**config.mk**
```make
export PLATFORM = ihp-sg13g2
export DESIGN_NAME = mem_port_arbiter
export DESIGN_NICKNAME = d
export VERILOG_FILES = /design/src/rtl/mem_arb_pkg.sv /design/src/rtl/rr_prio_arbiter.sv /design/src/rtl/mem_port_arbiter.sv
export SDC_FILE = /design/constraint.sdc
export NUM_CORES = 1
export LEC_CHECK = 0
export BUFFER_PORTS_ARGS = -buffer_cell sg13g2_buf_1
export CAP_MARGIN = 25
export CORE_MARGIN = 20
export CORE_UTILIZATION = 48
export DETAILED_ROUTE_END_ITERATION = 10
export PLACE_DENSITY = 0.83
export SYNTH_ARGS = -nofsm -noshare
export SYNTH_HDL_FRONTEND = slang
export SYNTH_SLANG_ARGS = --single-unit
```
**constraint.sdc**
```tcl
create_clock -name clk -period 1.4 [get_ports clk]
set_input_delay 0.42 -clock clk [delete_from_list [all_inputs] [get_ports clk]]
set_output_delay 0.42 -clock clk [all_outputs]
set_load 0.05 [all_outputs]
```
**src/rtl/mem_arb_pkg.sv**
```systemverilog
// ============================================================================
// Module   : mem_arb_pkg
// Brief    : Shared types and constants for the unified-memory port arbiter.
// Revision : 1.0 - initial release
// ============================================================================
`default_nettype none

package mem_arb_pkg;

  localparam int NUM_REQ    = 3;
  localparam int PORT_FETCH = 0;
  localparam int PORT_DATA  = 1;
  localparam int PORT_LOAD  = 2;

  typedef enum logic [1:0] {
    IDLE    = 2'd0,
    ISSUE   = 2'd1,
    CAPTURE = 2'd2,
    RESP    = 2'd3
  } state_t;

  // Which of fetch/data was served most recently.
  typedef enum logic {
    RR_FETCH = 1'b0,
    RR_DATA  = 1'b1
  } rr_t;

endpackage : mem_arb_pkg

`default_nettype wire

```
**src/rtl/rr_prio_arbiter.sv**
```systemverilog
// ============================================================================
// Module   : rr_prio_arbiter
// Brief    : Combinational grant logic: loader first, fetch/data round-robin.
// Revision : 1.0 - initial release
// ============================================================================
`default_nettype none

module rr_prio_arbiter
  import mem_arb_pkg::*;
(
  input  logic [NUM_REQ-1:0] req,
  input  rr_t                last_rr,
  output logic [NUM_REQ-1:0] gnt,
  output rr_t                next_rr
);

  always_comb begin
    gnt     = '0;
    next_rr = last_rr;
    if (req[PORT_LOAD]) begin
      // Loader grants leave the fetch/data fairness state untouched.
      gnt[PORT_LOAD] = 1'b1;
    end else if (req[PORT_FETCH] && req[PORT_DATA]) begin
      if (last_rr == RR_DATA) begin
        gnt[PORT_FETCH] = 1'b1;
        next_rr         = RR_FETCH;
      end else begin
        gnt[PORT_DATA]  = 1'b1;
        next_rr         = RR_DATA;
      end
    end else if (req[PORT_FETCH]) begin
      gnt[PORT_FETCH] = 1'b1;
      next_rr         = RR_FETCH;
    end else if (req[PORT_DATA]) begin
      gnt[PORT_DATA]  = 1'b1;
      next_rr         = RR_DATA;
    end
  end

endmodule : rr_prio_arbiter

`default_nettype wire

```
**src/rtl/mem_port_arbiter.sv**
```systemverilog
// ============================================================================
// Module   : mem_port_arbiter
// Brief    : Serializes fetch, data and loader accesses onto one memory port.
// Revision : 1.0 - initial release
// ============================================================================
`default_nettype none

module mem_port_arbiter
  import mem_arb_pkg::*;
#(
  parameter int ADDR_W = 8,
  parameter int DATA_W = 16
) (
  input  logic                 clk,
  input  logic                 reset_n,
  input  logic [NUM_REQ-1:0]   req,
  input  logic [NUM_REQ-1:0]   we,
  input  logic [ADDR_W-1:0]    addr0,
  input  logic [ADDR_W-1:0]    addr1,
  input  logic [ADDR_W-1:0]    addr2,
  input  logic [DATA_W-1:0]    wdata0,
  input  logic [DATA_W-1:0]    wdata1,
  input  logic [DATA_W-1:0]    wdata2,
  output logic [NUM_REQ-1:0]   done,
  output logic [DATA_W-1:0]    rdata,
  output logic                 mem_en,
  output logic                 mem_we,
  output logic [ADDR_W-1:0]    mem_addr,
  output logic [DATA_W-1:0]    mem_wdata,
  input  logic [DATA_W-1:0]    mem_rdata,
  output logic                 busy
);

  state_t              r_state;
  rr_t                 r_last_rr;
  logic [NUM_REQ-1:0]  r_owner;
  logic [NUM_REQ-1:0]  r_done;
  logic [DATA_W-1:0]   r_rdata;
  logic                r_mem_en;
  logic                r_mem_we;
  logic [ADDR_W-1:0]   r_mem_addr;
  logic [DATA_W-1:0]   r_mem_wdata;
  logic                r_busy;

  logic [NUM_REQ-1:0]  w_gnt;
  rr_t                 w_next_rr;
  logic [ADDR_W-1:0]   w_addr_vec  [NUM_REQ];
  logic [DATA_W-1:0]   w_wdata_vec [NUM_REQ];
  logic [ADDR_W-1:0]   w_sel_addr;
  logic [DATA_W-1:0]   w_sel_wdata;
  logic                w_sel_we;

  rr_prio_arbiter u_arb (
    .req     (req),
    .last_rr (r_last_rr),
    .gnt     (w_gnt),
    .next_rr (w_next_rr)
  );

  assign w_addr_vec[PORT_FETCH]  = addr0;
  assign w_addr_vec[PORT_DATA]   = addr1;
  assign w_addr_vec[PORT_LOAD]   = addr2;
  assign w_wdata_vec[PORT_FETCH] = wdata0;
  assign w_wdata_vec[PORT_DATA]  = wdata1;
  assign w_wdata_vec[PORT_LOAD]  = wdata2;

  // Grant is one-hot, so a priority-free select is sufficient.
  always_comb begin
    w_sel_addr  = '0;
    w_sel_wdata = '0;
    w_sel_we    = 1'b0;
    for (int i = 0; i < NUM_REQ; i++) begin
      if (w_gnt[i]) begin
        w_sel_addr  = w_addr_vec[i];
        w_sel_wdata = w_wdata_vec[i];
        w_sel_we    = we[i];
      end
    end
  end

  always_ff @(posedge clk) begin
    if (!reset_n) begin
      r_state     <= IDLE;
      r_last_rr   <= RR_DATA;
      r_owner     <= '0;
      r_done      <= '0;
      r_rdata     <= '0;
      r_mem_en    <= 1'b0;
      r_mem_we    <= 1'b0;
      r_mem_addr  <= '0;
      r_mem_wdata <= '0;
      r_busy      <= 1'b0;
    end else begin
      case (r_state)
        IDLE: begin
          if (|req) begin
            r_state     <= ISSUE;
            r_busy      <= 1'b1;
            r_owner     <= w_gnt;
            r_last_rr   <= w_next_rr;
            r_mem_en    <= 1'b1;
            r_mem_we    <= w_sel_we;
            r_mem_addr  <= w_sel_addr;
            r_mem_wdata <= w_sel_wdata;
          end
        end
        ISSUE: begin
          r_state  <= CAPTURE;
          r_mem_en <= 1'b0;
        end
        CAPTURE: begin
          // Memory output is valid now, one cycle after the strobe was sampled.
          r_state <= RESP;
          if (!r_mem_we) begin
            r_rdata <= mem_rdata;
          end
          r_done  <= r_owner;
        end
        RESP: begin
          r_state <= IDLE;
          r_done  <= '0;
          r_busy  <= 1'b0;
        end
        default: begin
          r_state  <= IDLE;
          r_done   <= '0;
          r_mem_en <= 1'b0;
          r_busy   <= 1'b0;
        end
      endcase
    end
  end

  assign done      = r_done;
  assign rdata     = r_rdata;
  assign mem_en    = r_mem_en;
  assign mem_we    = r_mem_we;
  assign mem_addr  = r_mem_addr;
  assign mem_wdata = r_mem_wdata;
  assign busy      = r_busy;

endmodule : mem_port_arbiter

`default_nettype wire

```
==> flow_summary.json, run 1 <==
{
  "hold_ws_ns": 0.306,
  "yosysSeqAreaShare_pct": 54.1,
  "min_from": "done[1]",
  "area_growth_pct": 30.7,
  "clkTransAtPathRegs_ns": 0.05,
  "cts-root-buf": "buf_4",
  "antenna_found_initial": 0,
  "finalCritPeriodShare_pct": 92.9,
  "htreeDepth": 3,
  "max_freq_mhz": 769,
  "pre_cts_ws_ns": -0.0294,
  "crit_required_ns": 1.49,
  "stdcell_count": 485,
  "setup_violations": 0,
  "place_area_sq_um": 6010,
  "syn_area_sq_um": 4710,
  "synthMuxAreaShare_pct": 0,
  "drt-initial-drc-count": 222,
  "synthFlopType": "dfrbpq_1",
  "clk_latency_ns": 0.23,
  "first_global_vias": 2682,
  "rsz0062_at_grt": "no",
  "die-width_um": 139,
  "cts_setup_buffers": 0,
  "synth_warnings": 1,
  "portBuffers": 141,
  "ctsHoldBuffers": 0,
  "r2r_cells": 5,
  "fin_skew_ns": 0.00472,
  "hold_path_depth": 2,
  "yosys.area_share.simple_pct": 8.43,
  "gp_congestion": 0.603,
  "slowest_stage": "nor2b_2",
  "final_common_cell": "buf_1",
  "die_h_um": 139,
  "synth.avg_cell_area_sq_um": 17.7,
  "drv_fanout": 0,
  "cpPeakStageDelay_ns": 0.27,
  "pin_count": 142,
  "ant_nets": 0,
  "synth_compound_area_share_pct": 28.9,
  "final_nets": 579,
  "grt_max_degree": 9,
  "hold_viol": 0,
  "slew_headroom_pct": 90.1,
  "fin_util_pct": 65.9,
  "status": "finished clean",
  "coreArea_sq_um": 9340,
  "num_rows": 25,
  "taps": 0,
  "final_cell_mix": "170 x buf_1, 69 x a21oi_1, 52 x dfrbpq_1, 52 x tiehi, 45 x o21ai_1",
  "synth_seq_cells": 52,
  "worstSetupStartpointType": "flop",
  "diodes": 0,
  "crit_type": "flop to flop",
  "synthCells": 267,
  "worstHoldEndpoint": "done[1]",
  "synth_xor_area_share_pct": 0,
  "place_hpwl_mm": 10.6,
  "path_cells": "nor2_2 > nor2b_2 > buf_1 > o21ai_1 > a21oi_1",
  "crit_fanout": 8,
  "fin_area_sq_um": 6160,
  "numCtsBuffers": 9,
  "power.density_nw_per_um2": 547,
  "timing.rr.start": "r_state[1]",
  "start_util_pct": 50.4,
  "route.vias.total": 2686,
  "total_power_mw": 3.37,
  "wl_per_cell_um": 25.8,
  "firstDrtPassIters": 4,
  "cp-end-kind": "flop",
  "slew_viol_final": 0,
  "hp-class": "flop to flop",
  "post_cts_resized": 0,
  "synth_comb_area_leader": "compound AO/OA/AOI/OAI gates",
  "reg2reg_slack_ns": 0.1,
  "cts_tree": "built",
  "fillerInstances": 527,
  "clk_path_buf_depth": 2,
  "synth_cell_types": 25,
  "drc_errors": 0,
  "drive_gt1_share_pct": 4.95,
  "period_needed_ns": 1.30,
  "setup_slack_ns": 0.0988,
  "arrival_ns": 1.39,
  "reg2reg_to": "mem_addr[5]",
  "die-area_sq_um": 19300,
  "wl_mm": 12.5,
  "cap_violations": 0,
  "max_slew.worst_pin.slew_ns": 0.249,
  "tns_ns": 0,
  "grt_pass1_wl_mm": 18.8,
  "placedCellCount": 472,
  "leakage_nw": 216,
  "grt_overflow": 0,
  "ir_drop_mv": 5.90,
  "grtUsageTotal_pct": 8.76,
  "cts.sinks": 52,
  "via_per_inst": 5.54
}
==> synthesized netlist by cell type (all sizes together) (3+ instances only) <==
library cell	instances	share of area [%]
a21oi	70	14
dfrbpq	52	54
o21ai	45	8.7
a22oi	26	6.0
buf	25	8.3
nand2	19	2.9
nand2b	7	1.5
nor2	5	0.92
nor3	4	0.92
nand3b	3	0.81
nor2b	3	0.65
==> registers in the layout, summed over array words and instances, names as in the netlist <==
signal / cells
r_last_rr: 1
mem_addr: 8
rdata: 16
done: 3
mem_we: 1
r_owner: 3
mem_wdata: 16
mem_en: 1
busy: 1
r_state: 2
==> metal layers <==
metal   wire length (um)  GRT usage, %
Metal2              7300          25.3
Metal3              4730          11.5
Metal5                 0             0
Metal4               505             0
==> cell families (layout without fill, tap and decap cells) <==
group	after synthesis	after routing
flops	52	52
buf+inv	27	194
compound gates	143	143
other cells	1	52
simple gates	44	44
==> cell type report <==
class / count / area [sq um] / share of cell area [%]
clock buffer: 9 / 131 / 2.12
tie: 52 / 377 / 6.12
multi-input combinational: 187 / 1760 / 28.5
sequential: 52 / 2550 / 41.3
clock inverter: 4 / 21.8 / 0.353
inverter: 2 / 10.9 / 0.177
timing repair buffer: 179 / 1320 / 21.3
==> power by group <==
part | switching, mW | internal [mW]
registers | 0.0474 | 2.15
clock network | 0.311 | 0.246
logic | 0.436 | 0.174
==> how the worst max path moves through the flow <==
stage / from / end / depth (start not counted) / slack [ns]
after detailed placement: req[2] / mem_addr[5] / 6 / -0.03
after CTS: r_state[1] / mem_addr[5] / 5 / 0.12
after floorplan: req[2] / mem_wdata[0] / 5 / 0.25
after global routing: r_state[1] / mem_addr[5] / 5 / 0.03
final: r_state[1] / mem_addr[5] / 5 / 0.1
after global placement: req[2] / mem_wdata[15] / 6 / 0.03
==> worst max-delay path, delay by kind of cell, from the launching register on <==
family                 cells  cell delay (ns)
buffers and inverters      1             0.23
AO/OA/AOI/OAI              2             0.22
AND/OR/NAND/NOR            2             0.47
flip-flops                 1             0.25
(Power assumes the default switching activity.)
==> run 2, diff against run 1 <==
--- a/config.mk
+++ b/config.mk
@@ -10,6 +10,7 @@
 export CORE_MARGIN = 20
 export CORE_UTILIZATION = 48
 export DETAILED_ROUTE_END_ITERATION = 10
+export GPL_TIMING_DRIVEN = 0
 export PLACE_DENSITY = 0.83
 export SYNTH_ARGS = -nofsm -noshare
 export SYNTH_HDL_FRONTEND = slang
==> run 2 against run 1 <==
- register-to-register slack better by 0.03 ns
- global-route usage up 0.55 points
- power up 3.2%
- largest cell class unchanged
==> flow_summary.json, run 2 (synthesized netlist as in run 1, its figures left out) <==
{
  "max_slew.worst_pin.slew_ns": 0.249,
  "setup_slack_ns": 0.0917,
  "cp_num_buf_inv": 6,
  "min_from": "done[0]",
  "gp_congestion": 0.594,
  "num_rows": 25,
  "drv_fanout": 0,
  "worstSetupStartpointType": "input pin",
  "drt-initial-drc-count": 176,
  "diodes": 0,
  "die-width_um": 139,
  "arrival_ns": 1.42,
  "leakage_nw": 204,
  "cts_tree": "built",
  "first_global_vias": 2757,
  "period_needed_ns": 1.31,
  "final_nets": 595,
  "hp-class": "flop to flop",
  "drive_gt1_share_pct": 7.58,
  "reg2reg_slack_ns": 0.13,
  "portBuffers": 141,
  "clkTransAtPathRegs_ns": 0.05,
  "rsz0062_at_grt": "no",
  "grtUsageTotal_pct": 9.31,
  "clk_path_buf_depth": 2,
  "critPathTopFamily": "buffers and inverters",
  "setup_violations": 0,
  "fin_skew_ns": 0.00358,
  "pin_count": 142,
  "final_cell_mix": "173 x buf_1, 69 x a21oi_1, 52 x dfrbpq_1, 52 x tiehi, 45 x o21ai_1",
  "place_area_sq_um": 6280,
  "place_hpwl_mm": 10.9,
  "ir_drop_mv": 6.41,
  "route.vias.total": 2703,
  "fin_area_sq_um": 6510,
  "grt_pass1_wl_mm": 19.8,
  "taps": 0,
  "path_cells": "buf_1 > buf_8 > buf_1 > nor3_2 > buf_8 > buf_8 > buf_2 > nand4_1 > o21ai_1",
  "firstDrtPassIters": 4,
  "wl_per_cell_um": 26.1,
  "final_common_cell": "buf_1",
  "status": "finished clean",
  "cp-end-kind": "flop",
  "power.density_nw_per_um2": 534,
  "slew_viol_final": 0,
  "crit_fanout": 8,
  "crit_required_ns": 1.51,
  "die_h_um": 139,
  "grt_max_degree": 9,
  "r2r_cells": 10,
  "reg2reg_to": "rdata[6]",
  "cpPeakStageDelay_ns": 0.17,
  "cap_violations": 0,
  "total_power_mw": 3.48,
  "max_freq_mhz": 764,
  "start_util_pct": 50.4,
  "via_per_inst": 5.40,
  "pre_cts_ws_ns": -0.429,
  "htreeDepth": 3,
  "stdcell_count": 501,
  "worstHoldEndpoint": "done[0]",
  "coreArea_sq_um": 9340,
  "crit_type": "input pin to flop",
  "grt_overflow": 0,
  "area_growth_pct": 38.1,
  "slew_headroom_pct": 90.1,
  "slowest_stage": "buf_1",
  "antenna_found_initial": 0,
  "timing.critical_path.mode_cell": "buf_8",
  "ant_nets": 0,
  "placedCellCount": 483,
  "fillerInstances": 494,
  "drc_errors": 0,
  "hold_viol": 0,
  "numCtsBuffers": 9,
  "cts-root-buf": "buf_4",
  "ctsHoldBuffers": 0,
  "finalCritPeriodShare_pct": 93.4,
  "clk_latency_ns": 0.24,
  "timing.rr.start": "r_state[0]",
  "wl_mm": 13.1,
  "fin_util_pct": 69.7,
  "hold_path_depth": 2,
  "cts.sinks": 52,
  "die-area_sq_um": 19300
}
[run 2: cell types whose count changed in the layout (fill, tap and decap cells not counted), sizes merged]
| cell | previous run | this run |
|---|---|---|
| buf | 188 | 204 |
[run 2: how the worst max path moves through the flow]
stage	startpoint	end	slack, ns	cells after the start
after CTS	req[2]	mem_wdata[4]	0.03	9
final	req[2]	mem_wdata[4]	0.09	9
after global placement	req[2]	mem_wdata[4]	-0.007	6
after floorplan	req[2]	mem_wdata[0]	0.25	5
after global routing	req[2]	mem_wdata[4]	0.02	9
after detailed placement	req[2]	mem_wdata[4]	-0.43	8
[run 2: layer usage]
layer   vias up  routed length [um]  track usage (%)
Metal5        -                   0                0
Metal1     1429                   -                -
Metal4        0                 316                0
Metal3       70                5100             12.8
Metal2     1204                7690             26.2
[run 2: report_power, final]
| part | total [mW] | internal (mW) | switching, mW |
|---|---|---|---|
| Combinational | 0.704 | 0.244 | 0.460 |
| Sequential | 2.19 | 2.15 | 0.0399 |
| Clock | 0.579 | 0.246 | 0.333 |
[run 2: worst reg2reg max path: stages (launching register included)]
cell and delay (ns):
dfrbpq_1 0.19, buf_8 0.08, buf_2 0.10, nand2b_1 0.10, buf_4 0.08, buf_2 0.12
nor2_2 0.11, buf_8 0.10, buf_2 0.11, nand2_1 0.07, a21oi_1 0.09
[run 2: area by class of cell]
class | count | area, sq um | share of cell area (%)
repair buffers | 170 | 1260 | 19.4
inverters | 2 | 10.9 | 0.167
tie cells | 52 | 377 | 5.80
flip-flops and latches | 52 | 2550 | 39.1
clock inverters | 4 | 21.8 | 0.335
plain buffers | 25 | 390 | 5.99
multi-input cells | 187 | 1770 | 27.1
clock buffers | 9 | 131 | 2.01
[run 2: repair_timing]
item / 4_1_cts / 5_1_grt
gates resized for setup: 4 / 5
setup buffers: 5 / 0
pin swaps: 3 / 1
endpoints found under the setup margin: 27 / 25
[run 2: through the flow]
step,setup TNS [ns],hold WS (ns)
floorplan,0,0.282
global placement,-0.00730,0.286
detailed placement,-8.35,0.295
CTS,0,0.309
global route,0,0.320
finish,0,0.303
